### config.mk
export PLATFORM = ihp-sg13g2
export DESIGN_NAME = instr_fetch_unit
export DESIGN_NICKNAME = d
export VERILOG_FILES = /design/src/rtl/fetch_pkg.sv /design/src/rtl/fetch_timer.sv /design/src/rtl/instr_fetch_unit.sv
export SDC_FILE = /design/constraint.sdc
export NUM_CORES = 1
export LEC_CHECK = 0
export BUFFER_PORTS_ARGS = -buffer_cell sg13g2_buf_2
export CAP_MARGIN = 20
export CORE_ASPECT_RATIO = 1.75
export CORE_MARGIN = 18
export CORE_UTILIZATION = 54
export DETAILED_ROUTE_END_ITERATION = 10
export MAX_ROUTING_LAYER = Metal4
export PLACE_DENSITY = 0.88
export SYNTH_ARGS = -nofsm -noshare
export SYNTH_HDL_FRONTEND = slang
export SYNTH_HIERARCHICAL = 1
export SYNTH_SLANG_ARGS = --single-unit
export TNS_END_PERCENT = 20
### constraint.sdc
create_clock -name clk -period 2.74 [get_ports clk]
set_clock_uncertainty 0.1 [all_clocks]
set_input_delay 0.274 -clock clk [delete_from_list [all_inputs] [get_ports clk]]
set_output_delay 0.274 -clock clk [all_outputs]
set_load 0.02 [all_outputs]
### src/rtl/fetch_pkg.sv
// Shared types and constants for the instruction fetch unit.
package fetch_pkg;

  localparam int ADDR_W_DEF  = 64;
  localparam int INSTR_W_DEF = 32;

  // Low PC bits that must be zero for a 4-byte aligned fetch.
  localparam logic [1:0] ALIGN_MASK = 2'b11;

  typedef enum logic [2:0] {
    IDLE    = 3'd0,
    REQ     = 3'd1,
    HOLD    = 3'd2,
    DISCARD = 3'd3,
    ERR     = 3'd4
  } fetch_state_t;

  function automatic logic pc_misaligned(input logic [1:0] pc_lsb);
    return |(pc_lsb & ALIGN_MASK);
  endfunction

endpackage

### src/rtl/fetch_timer.sv
// Saturating wait counter for outstanding memory requests; expired marks the last
// cycle a request may still be acknowledged.
module fetch_timer #(
  parameter int TIMEOUT = 16
) (
  input  logic clk,
  input  logic reset,
  input  logic clr,
  input  logic inc,
  output logic expired
);

  localparam int TW = (TIMEOUT > 1) ? $clog2(TIMEOUT) : 1;
  localparam logic [TW-1:0] LAST = TW'(TIMEOUT - 1);

  logic [TW-1:0] count_reg;

  always_ff @(posedge clk or negedge reset) begin
    if (!reset) begin
      count_reg <= '0;
    end else if (clr) begin
      count_reg <= '0;
    end else if (inc && (count_reg != LAST)) begin
      count_reg <= count_reg + 1'b1;
    end
  end

  assign expired = (count_reg == LAST);

endmodule

### src/rtl/instr_fetch_unit.sv
// Instruction fetch unit: runs the memory req/ack handshake for each accepted PC and
// presents {instruction, pc} to decode under valid/ready, with flush and timeout handling.
module instr_fetch_unit
  import fetch_pkg::*;
#(
  parameter int ADDR_W  = ADDR_W_DEF,
  parameter int INSTR_W = INSTR_W_DEF,
  parameter int TIMEOUT = 16
) (
  input  logic               clk,
  input  logic               reset,
  input  logic [ADDR_W-1:0]  pc_in,
  input  logic               pc_valid,
  output logic               fetch_stall,
  input  logic               flush,
  output logic               mem_req,
  output logic [ADDR_W-1:0]  mem_addr,
  input  logic               mem_ack,
  input  logic [INSTR_W-1:0] mem_rdata,
  output logic [INSTR_W-1:0] instr_out,
  output logic [ADDR_W-1:0]  instr_pc,
  output logic               instr_valid,
  input  logic               instr_ready,
  output logic               fetch_err
);

  fetch_state_t       state_reg, state_next;
  logic               mem_req_reg, mem_req_next;
  logic [ADDR_W-1:0]  mem_addr_reg, mem_addr_next;
  logic [INSTR_W-1:0] instr_out_reg, instr_out_next;
  logic [ADDR_W-1:0]  instr_pc_reg, instr_pc_next;
  logic               instr_valid_reg, instr_valid_next;
  logic               fetch_err_reg, fetch_err_next;

  logic accept;
  logic timer_clr, timer_inc, timer_expired;

  fetch_timer #(
    .TIMEOUT (TIMEOUT)
  ) u_timer (
    .clk     (clk),
    .reset   (reset),
    .clr     (timer_clr),
    .inc     (timer_inc),
    .expired (timer_expired)
  );

  // No mem_ack term here, so the PC source never sees a memory-to-stall path.
  assign accept = pc_valid && !flush &&
                  ((state_reg == IDLE) || ((state_reg == HOLD) && instr_ready));
  assign fetch_stall = pc_valid && !flush && !accept;

  always_ff @(posedge clk or negedge reset) begin
    if (!reset) begin
      state_reg       <= IDLE;
      mem_req_reg     <= 1'b0;
      mem_addr_reg    <= '0;
      instr_out_reg   <= '0;
      instr_pc_reg    <= '0;
      instr_valid_reg <= 1'b0;
      fetch_err_reg   <= 1'b0;
    end else begin
      state_reg       <= state_next;
      mem_req_reg     <= mem_req_next;
      mem_addr_reg    <= mem_addr_next;
      instr_out_reg   <= instr_out_next;
      instr_pc_reg    <= instr_pc_next;
      instr_valid_reg <= instr_valid_next;
      fetch_err_reg   <= fetch_err_next;
    end
  end

  always_comb begin
    state_next       = state_reg;
    mem_req_next     = mem_req_reg;
    mem_addr_next    = mem_addr_reg;
    instr_out_next   = instr_out_reg;
    instr_pc_next    = instr_pc_reg;
    instr_valid_next = instr_valid_reg;
    fetch_err_next   = fetch_err_reg;
    timer_clr        = 1'b0;
    timer_inc        = 1'b0;

    // A new fetch can start from IDLE or from HOLD once decode takes the current word.
    if (accept) begin
      if (pc_misaligned(pc_in[1:0])) begin
        state_next     = ERR;
        fetch_err_next = 1'b1;
        mem_req_next   = 1'b0;
      end else begin
        state_next    = REQ;
        mem_req_next  = 1'b1;
        mem_addr_next = pc_in;
        timer_clr     = 1'b1;
      end
    end

    unique case (state_reg)
      IDLE: begin
        if (flush) begin
          instr_valid_next = 1'b0;
        end
      end
      REQ: begin
        if (flush) begin
          if (mem_ack) begin
            state_next   = IDLE;
            mem_req_next = 1'b0;
          end else begin
            // The request cannot be retracted; wait out its ack and drop the data.
            state_next = DISCARD;
            timer_clr  = 1'b1;
          end
        end else if (mem_ack) begin
          state_next       = HOLD;
          mem_req_next     = 1'b0;
          instr_out_next   = mem_rdata;
          instr_pc_next    = mem_addr_reg;
          instr_valid_next = 1'b1;
        end else if (timer_expired) begin
          state_next     = ERR;
          mem_req_next   = 1'b0;
          fetch_err_next = 1'b1;
        end else begin
          timer_inc = 1'b1;
        end
      end
      HOLD: begin
        if (flush) begin
          state_next       = IDLE;
          instr_valid_next = 1'b0;
        end else if (instr_ready) begin
          instr_valid_next = 1'b0;
          if (!accept) begin
            state_next = IDLE;
          end
        end
      end
      DISCARD: begin
        if (mem_ack) begin
          state_next   = IDLE;
          mem_req_next = 1'b0;
        end else if (timer_expired) begin
          state_next     = ERR;
          mem_req_next   = 1'b0;
          fetch_err_next = 1'b1;
        end else begin
          timer_inc = 1'b1;
        end
      end
      ERR: begin
        mem_req_next     = 1'b0;
        instr_valid_next = 1'b0;
        if (flush) begin
          state_next     = IDLE;
          fetch_err_next = 1'b0;
        end
      end
      default: begin
        state_next       = IDLE;
        mem_req_next     = 1'b0;
        instr_valid_next = 1'b0;
      end
    endcase
  end

  assign mem_req     = mem_req_reg;
  assign mem_addr    = mem_addr_reg;
  assign instr_out   = instr_out_reg;
  assign instr_pc    = instr_pc_reg;
  assign instr_valid = instr_valid_reg;
  assign fetch_err   = fetch_err_reg;

endmodule

==> results of run 1 <==
power breakdown:
part	internal (uW)	total, uW	switching (uW)
clock network	1740	2570	829
logic	784	1650	867
registers	4330	4680	350
total	6860	8900	2050
through the flow:
stage               power [uW]  instance area (sq um)  hold slack, ps  cells
CTS                       8814                  17240          0.3619    836
detailed placement        6207                  14580           183.9    710
global route              9159                  17450          -1.456    849
floorplan                 5374                  12190           191.4    408
global placement          6124                  14580           176.6    710
finish                    8905                  17450           14.36    849
cells in the mapped netlist, types with 4 or more instances:
master	instances	share of area, %
and2_1	4	0.30
buf_16	4	1.5
buf_2	8	0.60
buf_4	5	0.60
buf_8	5	0.97
dfrbpq_1	170	68
mux2_1	158	24
nand2_1	5	0.30
nand2b_1	4	0.30
nor2_1	6	0.36
nor2b_1	6	0.45
nor3_1	7	0.52
kinds of logic after synthesis:
group | share of synthesized area (%)
AND/OR/NAND/NOR | 3.409
multiplexers | 23.52
AO/OA/AOI/OAI | 0.9519
flip-flops | 68.33
buffers and inverters | 3.781
cell usage in the layout (no fill, tap or decap):
cell           synthesis  routed
and3_1                 1       1
a21oi_2                1       1
nand2b_2               1       1
buf_2                  8     266
a22oi_1                3       3
dlygate4sd3_1          0      80
o21ai_1                3       3
nor4_2                 1       1
nor2b_1                6       6
mux2_1               158     158
nor2_1                 6       6
or2_1                  3       3
nor2b_2                1       1
a21oi_1                3       3
and2_1                 4       4
nand3_1                3       3
dfrbpq_1             170     170
inv_1                  3      13
nand2b_1               4       4
nor3_1                 7       7
a221oi_1               1       1
buf_16                 4      16
nand2_1                5       5
buf_4                  5       1
buf_8                  5      33
buf_1                  0      57
and4_1                 2       2
worst register-to-register path: stages (launching register included):
cell and delay, ps:
dfrbpq_1 280, nor2b_2 190, nand3_1 370, buf_1 240, buf_1 230, mux2_1 210
final timing paths:
check	start	to	slack, ps	depth (start not counted)
min in group asynchronous	reset	mem_addr[11]	30	1
max in group asynchronous	reset	instr_pc[51]	1620	5
setup / recovery	state_reg[0]	instr_out[15]	990	5
hold reg to reg	mem_addr[1]	mem_addr[1]	200	1
hold / removal	pc_in[34]	mem_addr[34]	10	2
setup reg to reg	state_reg[0]	instr_out[15]	990	5
layout make-up:
| cell class | instances | area share (%) |
|---|---|---|
| clock inverter | 10 | 0.3119 |
| inverter | 3 | 0.09358 |
| timing repair buffer | 404 | 23.77 |
| sequential | 170 | 47.73 |
| multi-input combinational | 213 | 19.48 |
| clock buffer | 49 | 8.620 |
layer usage:
layer	vias to the layer above	track usage, %
Metal5	-	-
Metal4	0	0.4492
Metal3	220	15.93
Metal2	2614	33.45
Metal1	2468	-
==> summary.txt, run 1 <==
Finish
  – Final core utilization: 78.37%
  – Layout Area Growth over Synthesis: 43.17%
  – Multi-input gate area: 3398 sq um
  – # fillers: 692
  – Diode count: 0
  – Nets: 943
  – Share of layout cells above drive strength 1: 37.69%
  – Register area: 8328 sq um

Clocking
  – Root Buffer: buf_8
  – CTS buffer count: 49
  – Maximum clock insertion buffer count: 3
  – CTS-repair resized insts: 0
  – Clock Pin Slew Worst Setup and Hold Paths: 30 ps
  – Post-CTS Setup Bufs: 0
  – CTS tree: built
  – Sink Count: 170
  – Hold buffers post-CTS: 67
  – Skew-Pair Late Insertion Delay: 370 ps
  – H-tree lvl count: 5

Route
  – Drt total wl: 33060 um
  – # DRC: 0
  – DR top layer: Metal4
  – Metal2 wire length: 18840 um
  – Detailed Routing Iterations Pass 1: 4
  – DR WL Metal3: 12590 um
  – DR iter-0 viols: 403
  – Post-route ant nets: 0
  – Wire per inst: 38.94 um
  – Metal4 routed WL: 1636 um
  – Post-DR vias/cell: 6.245
  – Vias: 5302

Die
  – # rows: 52
  – Core area: 22270 sq um
  – Die span in x: 149.6 um
  – Ports: 266
  – Die height: 234.7 um
  – Die area: 35110 sq um
  – Tap Count: 0
  – Starting Density: 54.73%

Synthesis
  – Synthesis Warnings: 4
  – Post-Syn Area: 12190 sq um
  – Post-Syn Nets: 510
  – Syn avg cell area: 29.87 sq um
  – Dominant synthesized flop cell: dfrbpq_1
  – Sequential cell area fraction in the yosys report: 68.33%
  – FF+latch count, synth: 170
  – Synth unique cells: 25
  – Synth Instances: 408

Timing
  – Fmax: 572.3 MHz
  – Final worst slack: 992.8 ps
  – RSZ-0062 raised after global routing: false
  – Final setup violating endpoints: 0
  – Max-fanout violation count: 1
  – Final Hold Violating Endpoints: 0
  – Max Slew Vio Count: 0
  – Final period utilization: 63.77%
  – Final min period: 1747 ps
  – Fin Setup TNS: 0 ps
  – Actual slew at the worst max-slew pin: 406.3 ps
  – Max_slew headroom: 83.80%

Critical path
  – Critical Path AT: 1880 ps
  – Critical Path Max Stage Delay: 370 ps
  – Crit-path max FO: 8
  – CP bufs+invs: 2
  – Slowest CP cell: nand3_1
  – CP top delay family: simple AND/OR/NAND/NOR gates
  – WS Path Type: reg -> reg
  – Most common cell on crit path: buf_1
  – Worst path cell trace: nor2b_2 > nand3_1 > buf_1 > buf_1 > mux2_1
  – Worst EP required: 2870 ps
  – Critical path launch point type: register
  – Crit. End Element: register

Placement
  – Placed wire-length estimate: 21680 um
  – Post-place setup slack: 988.8 ps
  – Number of port buffers: 265
  – Routability cong.: 0.7622

Power
  – Pleak: 0.5035 uW
  – PwrDens: 510.3 nW/um^2
  – Max VDD drop: 6.144 mV

Run
  – Max-cap violations: 0

Global route
  – Total track usage: 16.55%
  – Gr ovfl total: 0
  – Largest net degree at the start of global routing: 17
  – Global-route wire length before repair: 45650 um
  – Initial antenna violation count: 0
  – Vias in the first global route: 5338

Run status
  – Failing checks: fanout limit
  – Status: finished with violations

Hold path
  – Hold crit path type: in -> reg
No activity file was read; power rests on OpenSTA's default activity.
==> inputs of run 2 (changes only) <==
CORE_UTILIZATION = 45   (was 54)
PLACE_DENSITY = 0.78   (was 0.88)
clock period = 1.55 ns   (was 2.74 ns; I/O delays follow)
==> run 2 against run 1 <==
  * Sequential share of layout area down 1.4 points
  * Sequential power up 76%
  * Largest power group unchanged
  * Register-to-register slack got worse by 860 ps
  * The flow still finishes with violations (fanout limit)
  * Total power up 76%
  * Flip-flop and latch count stayed put
  * Cell count increased by 3.3%
  * Wire length down 8.7%
  * Non-clock buffer count grew 28
  * Clock power up 75%
  * Critical path depth is 1 higher
  * Via count down 5.6%
  * Global-route usage shrank 3.0 points
==> summary.txt, run 2 (synthesized netlist as in run 1, its figures left out) <==
Run status
  – Status: finished with violations (unchanged)
  – Failing checks: fanout limit (unchanged)

Die
  – Die area: 40690 sq um (was 35110 sq um)
  – Die span in x: 160.4 um (was 149.6 um)
  – Ports: 266 (unchanged)
  – # rows: 57 (was 52)
  – Die height: 253.7 um (was 234.7 um)
  – Tap Count: 0 (unchanged)
  – Starting Density: 45.68% (was 54.73%)
  – Core area: 26680 sq um (was 22270 sq um)

Power
  – Max VDD drop: 10.32 mV (was 6.144 mV)
  – PwrDens: 869.9 nW/um^2 (was 510.3 nW/um^2)
  – Pleak: 0.7480 uW (was 0.5035 uW)

Critical path
  – Critical Path Max Stage Delay: 280 ps (was 370 ps)
  – Crit. End Element: register (unchanged)
  – Worst path cell trace: nor2b_2 > nand2b_1 > nor3_1 > nand3_1 > or2_1 > a21oi_2 (was nor2b_2 > nand3_1 > buf_1 > buf_1 > mux2_1)
  – Critical Path AT: 1550 ps (was 1880 ps)
  – WS Path Type: reg -> reg (unchanged)
  – Worst EP required: 1690 ps (was 2870 ps)
  – Critical path launch point type: register (unchanged)
  – Crit-path max FO: 8 (unchanged)
  – Reg2reg setup slack: 140 ps (was 990 ps)
  – Slowest CP cell: dfrbpq_1 (was nand3_1)

Global route
  – Global-route wire length before repair: 44290 um (was 45650 um)
  – Total track usage: 13.55% (was 16.55%)
  – Initial antenna violation count: 0 (unchanged)
  – Vias in the first global route: 5394 (was 5338)
  – Largest net degree at the start of global routing: 17 (unchanged)
  – Gr ovfl total: 0 (unchanged)

Clocking
  – Maximum clock insertion buffer count: 3 (unchanged)
  – H-tree lvl count: 5 (unchanged)
  – CTS buffer count: 49 (unchanged)
  – Sink Count: 170 (unchanged)
  – Skew-Pair Late Insertion Delay: 360 ps (was 370 ps)
  – Post-CTS Setup Bufs: 0 (unchanged)
  – Root Buffer: buf_8 (unchanged)
  – Clock Pin Slew Worst Setup and Hold Paths: 30 ps (about the same)
  – CTS tree: built (unchanged)

Route
  – # DRC: 0 (unchanged)
  – Post-DR vias/cell: 5.707 (was 6.245)
  – Vias: 5005 (was 5302)
  – DR iter-0 viols: 242 (was 403)
  – DR WL Metal3: 12720 um (was 12590 um)
  – Metal2 wire length: 16990 um (was 18840 um)
  – Wire per inst: 34.40 um (was 38.94 um)
  – Metal4 routed WL: 457 um (was 1636 um)
  – Post-route ant nets: 0 (unchanged)
  – Detailed Routing Iterations Pass 1: 4 (unchanged)
  – Drt total wl: 30170 um (was 33060 um)

Timing
  – Final Hold Violating Endpoints: 0 (unchanged)
  – Fmax: 708.0 MHz (was 572.3 MHz)
  – Actual slew at the worst max-slew pin: 259.0 ps (was 406.3 ps)
  – Fin Setup TNS: 0 ps (unchanged)
  – Final setup violating endpoints: 0 (unchanged)
  – Final worst slack: 137.5 ps (was 992.8 ps)
  – RSZ-0062 raised after global routing: false (unchanged)
  – Max Slew Vio Count: 0 (unchanged)
  – Max_slew headroom: 89.67% (was 83.80%)
  – Max-fanout violation count: 1 (unchanged)
  – Final period utilization: 91.13% (was 63.77%)
  – Final min period: 1413 ps (was 1747 ps)

Finish
  – Final core utilization: 67.38% (was 78.37%)
  – Most common cell after layout, fill and taps aside: buf_2 (unchanged)
  – Nets: 971 (was 943)
  – Commonest non-fill, non-tap cells in the layout: buf_2 (280), dfrbpq_1 (170), mux2_1 (158) (was buf_2 (266), dfrbpq_1 (170), mux2_1 (158))
  – Share of layout cells above drive strength 1: 39.45% (was 37.69%)
  – # fillers: 1049 (was 692)
  – Layout Area Growth over Synthesis: 47.52% (was 43.17%)
  – Diode count: 0 (unchanged)

Placement
  – Number of port buffers: 265 (unchanged)
  – Post-place setup slack: 190.0 ps (was 988.8 ps)
  – Placed wire-length estimate: 21180 um (was 21680 um)
  – Routability cong.: 0.7499 (was 0.7622)

Run
  – Max-cap violations: 0 (unchanged)

Hold path
  – Hold crit path type: in -> reg (unchanged)
[run 2: cell types whose count changed in the layout (fill, tap and decap cells not counted), sizes merged]
cell,change
dlygate4sd3,+22
buf,+6
[run 2: metal layers]
layer,track usage (%),share of wire [%]
Metal2,26.35,56
Metal3,14.13,42
Metal4,0,1.5
Metal5,-,0
[run 2: cell type report]
class                           count  area (sq um)  area share (%)
Clock buffer                       49          1504           8.366
Clock inverter                     10         54.43          0.3028
Inverter                            3         16.33         0.09083
Multi-Input combinational cell    213          3402           18.92
Sequential cell                   170          8328           46.32
Timing Repair Buffer              432          4674           26.00
[run 2: through the flow]
| stage | hold WS (ps) | total power, uW | std cells | cell area, sq um |
|---|---|---|---|---|
| 5_1_grt | 14.95 | 16150 | 877 | 17980 |
| 3_5_place_dp | 179.0 | 10960 | 716 | 14750 |
| 3_3_place_gp | 176.0 | 10860 | 716 | 14750 |
| 4_1_cts | 6.509 | 15650 | 876 | 17960 |
| 6_report | 28.25 | 15640 | 877 | 17980 |
| 2_1_floorplan | 152.0 | 9500 | 408 | 12190 |
[run 2: power by group]
part           internal, uW  switching (uW)  total, uW
clock network          3080            1440       4510
logic                  1430            1470       2900
registers              7660             568       8230
[run 2: final timing paths]
check | from | end | cells past startpoint
worst max-delay path | state_reg[0] | u_timer/count_reg[3] | 6
worst min-delay path | pc_valid | mem_req | 5
worst max register to register | state_reg[0] | u_timer/count_reg[3] | 6
worst min register to register | mem_addr[1] | mem_addr[1] | 1
max in group asynchronous | reset | u_timer/count_reg[2] | 4
min in group asynchronous | reset | mem_addr[44] | 2
[run 2: what timing repair did]
item	CTS	global route
hold buffers	101	2
endpoints found under the setup margin	0	59
hold endpoints to repair	101	1
resized for setup	0	1
[run 2: worst max-delay path, delay by kind of cell (launching register included)]
family          cells  cell delay [ps]
simple gates        5              840
compound gates      1               70
flops               1              280
==> inputs of run 3 (changes only) <==
MAX_ROUTING_LAYER = unset   (was Metal4)
==> run 3 against run 2 <==
  * The flow still finishes with violations (fanout limit)
  * Register-to-register slack hardly changed
  * Count of clock-buffer cells in the layout did not move
  * Total power barely moved
  * Non-clock buffer count unchanged
  * Die area unchanged
  * Worst hold slack worse by 0.93 ps
  * Final area stayed put
  * Sequential share of layout area unchanged
  * Critical path depth unchanged
  * Fmax is essentially flat
  * Critical endpoint is now instr_pc[31]
==> summary.txt, run 3 (synthesized netlist as in run 1, its figures left out) <==
Run status
  – Status: finished with violations (unchanged)
  – Failing checks: fanout limit (unchanged)

Timing
  – Actual slew at the worst max-slew pin: 252.3 ps (was 259.0 ps)
  – Final period utilization: 91.08% (was 91.13%)
  – Final min period: 1412 ps (was 1413 ps)
  – Final Hold Violating Endpoints: 0 (unchanged)
  – Final setup violating endpoints: 0 (unchanged)
  – Max-fanout violation count: 1 (unchanged)
  – Max_slew headroom: 89.94% (was 89.67%)
  – Max Slew Vio Count: 0 (unchanged)
  – Fin Setup TNS: 0 ps (unchanged)
  – Fmax: 708.3 MHz (was 708.0 MHz)
  – RSZ-0062 raised after global routing: false (unchanged)
  – Worst hold slack: 27.32 ps (was 28.25 ps)

Clocking
  – CTS buffer count: 49 (unchanged)
  – Maximum clock insertion buffer count: 3 (unchanged)
  – Root Buffer: buf_8 (unchanged)
  – Clock Pin Slew Worst Setup and Hold Paths: 30 ps (about the same)
  – CTS tree: built (unchanged)
  – Sink Count: 170 (unchanged)
  – Post-CTS Setup Bufs: 0 (unchanged)
  – H-tree lvl count: 5 (unchanged)
  – Skew-Pair Late Insertion Delay: 360 ps (about the same)

Critical path
  – WS Path Type: reg -> reg (unchanged)
  – Slowest CP cell: dfrbpq_1 (unchanged)
  – FF-to-FF End: instr_pc[31] (was u_timer/count_reg[3])
  – Reg2reg setup slack: 140 ps (about the same)
  – Critical Path Max Stage Delay: 280 ps (about the same)
  – R2r startpoint: state_reg[0] (unchanged)
  – Critical path launch point type: register (unchanged)
  – Worst reg-to-reg path cell count: 6 (unchanged)
  – Worst EP required: 1690 ps (about the same)
  – Critical Path AT: 1550 ps (about the same)
  – Worst path cell trace: nor2b_2 > nand3_1 > buf_8 > buf_2 > buf_1 > mux2_1 (was nor2b_2 > nand2b_1 > nor3_1 > nand3_1 > or2_1 > a21oi_2)
  – Worst setup startpoint: state_reg[0] (unchanged)
  – Crit-path max FO: 8 (unchanged)
  – Crit path to: instr_pc[31] (was u_timer/count_reg[3])
  – Crit. End Element: register (unchanged)

Global route
  – Largest net degree at the start of global routing: 17 (unchanged)
  – Gr ovfl total: 0 (unchanged)
  – Global-route wire length before repair: 44140 um (was 44290 um)
  – Vias in the first global route: 5386 (was 5394)
  – Initial antenna violation count: 0 (unchanged)
  – Total track usage: 9.763% (was 13.55%)

Route
  – # DRC: 0 (unchanged)
  – DR iter-0 viols: 232 (was 242)
  – Post-DR vias/cell: 5.738 (was 5.707)
  – Wire per inst: 34.43 um (was 34.40 um)
  – Drt total wl: 30200 um (was 30170 um)
  – Detailed Routing Iterations Pass 1: 4 (unchanged)
  – Post-route ant nets: 0 (unchanged)
  – Vias: 5032 (was 5005)

Power
  – Pleak: 0.7480 uW (unchanged)
  – Final Power: 15640 uW (about the same)
  – PwrDens: 869.8 nW/um^2 (was 869.9 nW/um^2)
  – Max VDD drop: 10.28 mV (was 10.32 mV)

Die
  – Die height: 253.7 um (unchanged)
  – Starting Density: 45.68% (unchanged)
  – Die span in x: 160.4 um (unchanged)
  – Die area: 40690 sq um (unchanged)
  – Ports: 266 (unchanged)
  – Tap Count: 0 (unchanged)
  – Core area: 26680 sq um (unchanged)
  – # rows: 57 (unchanged)

Finish
  – Layout Area Growth over Synthesis: 47.52% (unchanged)
  – Most common cell after layout, fill and taps aside: buf_2 (unchanged)
  – Nets: 971 (unchanged)
  – Share of layout cells above drive strength 1: 39.45% (unchanged)
  – Diode count: 0 (unchanged)
  – Commonest non-fill, non-tap cells in the layout: buf_2 (280), dfrbpq_1 (170), mux2_1 (158) (unchanged)
  – Final instance area: 17980 sq um (unchanged)
  – # fillers: 1049 (unchanged)

Placement
  – Placed Area: 14750 sq um (unchanged)
  – Number of port buffers: 265 (unchanged)
  – Placed wire-length estimate: 21180 um (unchanged)
  – Routability cong.: 0.5952 (was 0.7499)

Run
  – Max-cap violations: 0 (unchanged)

Hold path
  – Hold crit path type: in -> reg (unchanged)
[run 3: how the worst min path moves through the flow]
| stage | from | end | depth (start not counted) |
|---|---|---|---|
| after global placement | mem_addr[0] | mem_addr[0] | 1 |
| after CTS | pc_valid | state_reg[0] | 5 |
| after floorplan | reset | fetch_err | 0 |
| final | pc_valid | mem_req | 5 |
| after global routing | pc_valid | mem_req | 5 |
| after detailed placement | mem_addr[0] | mem_addr[0] | 1 |
[run 3: cell type report]
class,instances,area (sq um),share of cell area [%]
clock buffers,49,1504,8.366
flip-flops and latches,170,8328,46.32
inverters,3,16.33,0.09083
multi-input cells,213,3402,18.92
clock inverters,10,54.43,0.3028
repair buffers,432,4674,26.00
[run 3: power breakdown]
group	internal, uW	switching, uW
sequential	7660	567
combinational	1430	1480
clock	3080	1430
total	12200	3470
[run 3: what timing repair did]
action	CTS	global route
hold buffers	101	2
setup endpoints to repair	0	59
resized for setup	0	1
hold endpoints to repair	101	1
[run 3: critical path: cells and delay by family, from the launching register on]
family	cells	cell delay, ps
and+or+nand+nor	2	330
DFF	1	280
muxes	1	170
buffers and inverters	3	410
[run 3: layer usage]
metal | share of wire [%] | wire (um) | GRT usage [%]
Metal5 | 0 | 0 | 0
Metal4 | 1.3 | 380 | 0
Metal3 | 42 | 12740 | 14.12
Metal2 | 57 | 17070 | 26.37
[run 3: metrics by stage]
step | setup slack (ps) | utilization [%] | std cells
finish | 138.2 | 67.38 | 877
global route | 45.52 | 67.38 | 877
CTS | 24.85 | 67.31 | 876
detailed placement | 190.0 | 55.28 | 716
global placement | 229.5 | 55.28 | 716
floorplan | 311.7 | - | 408
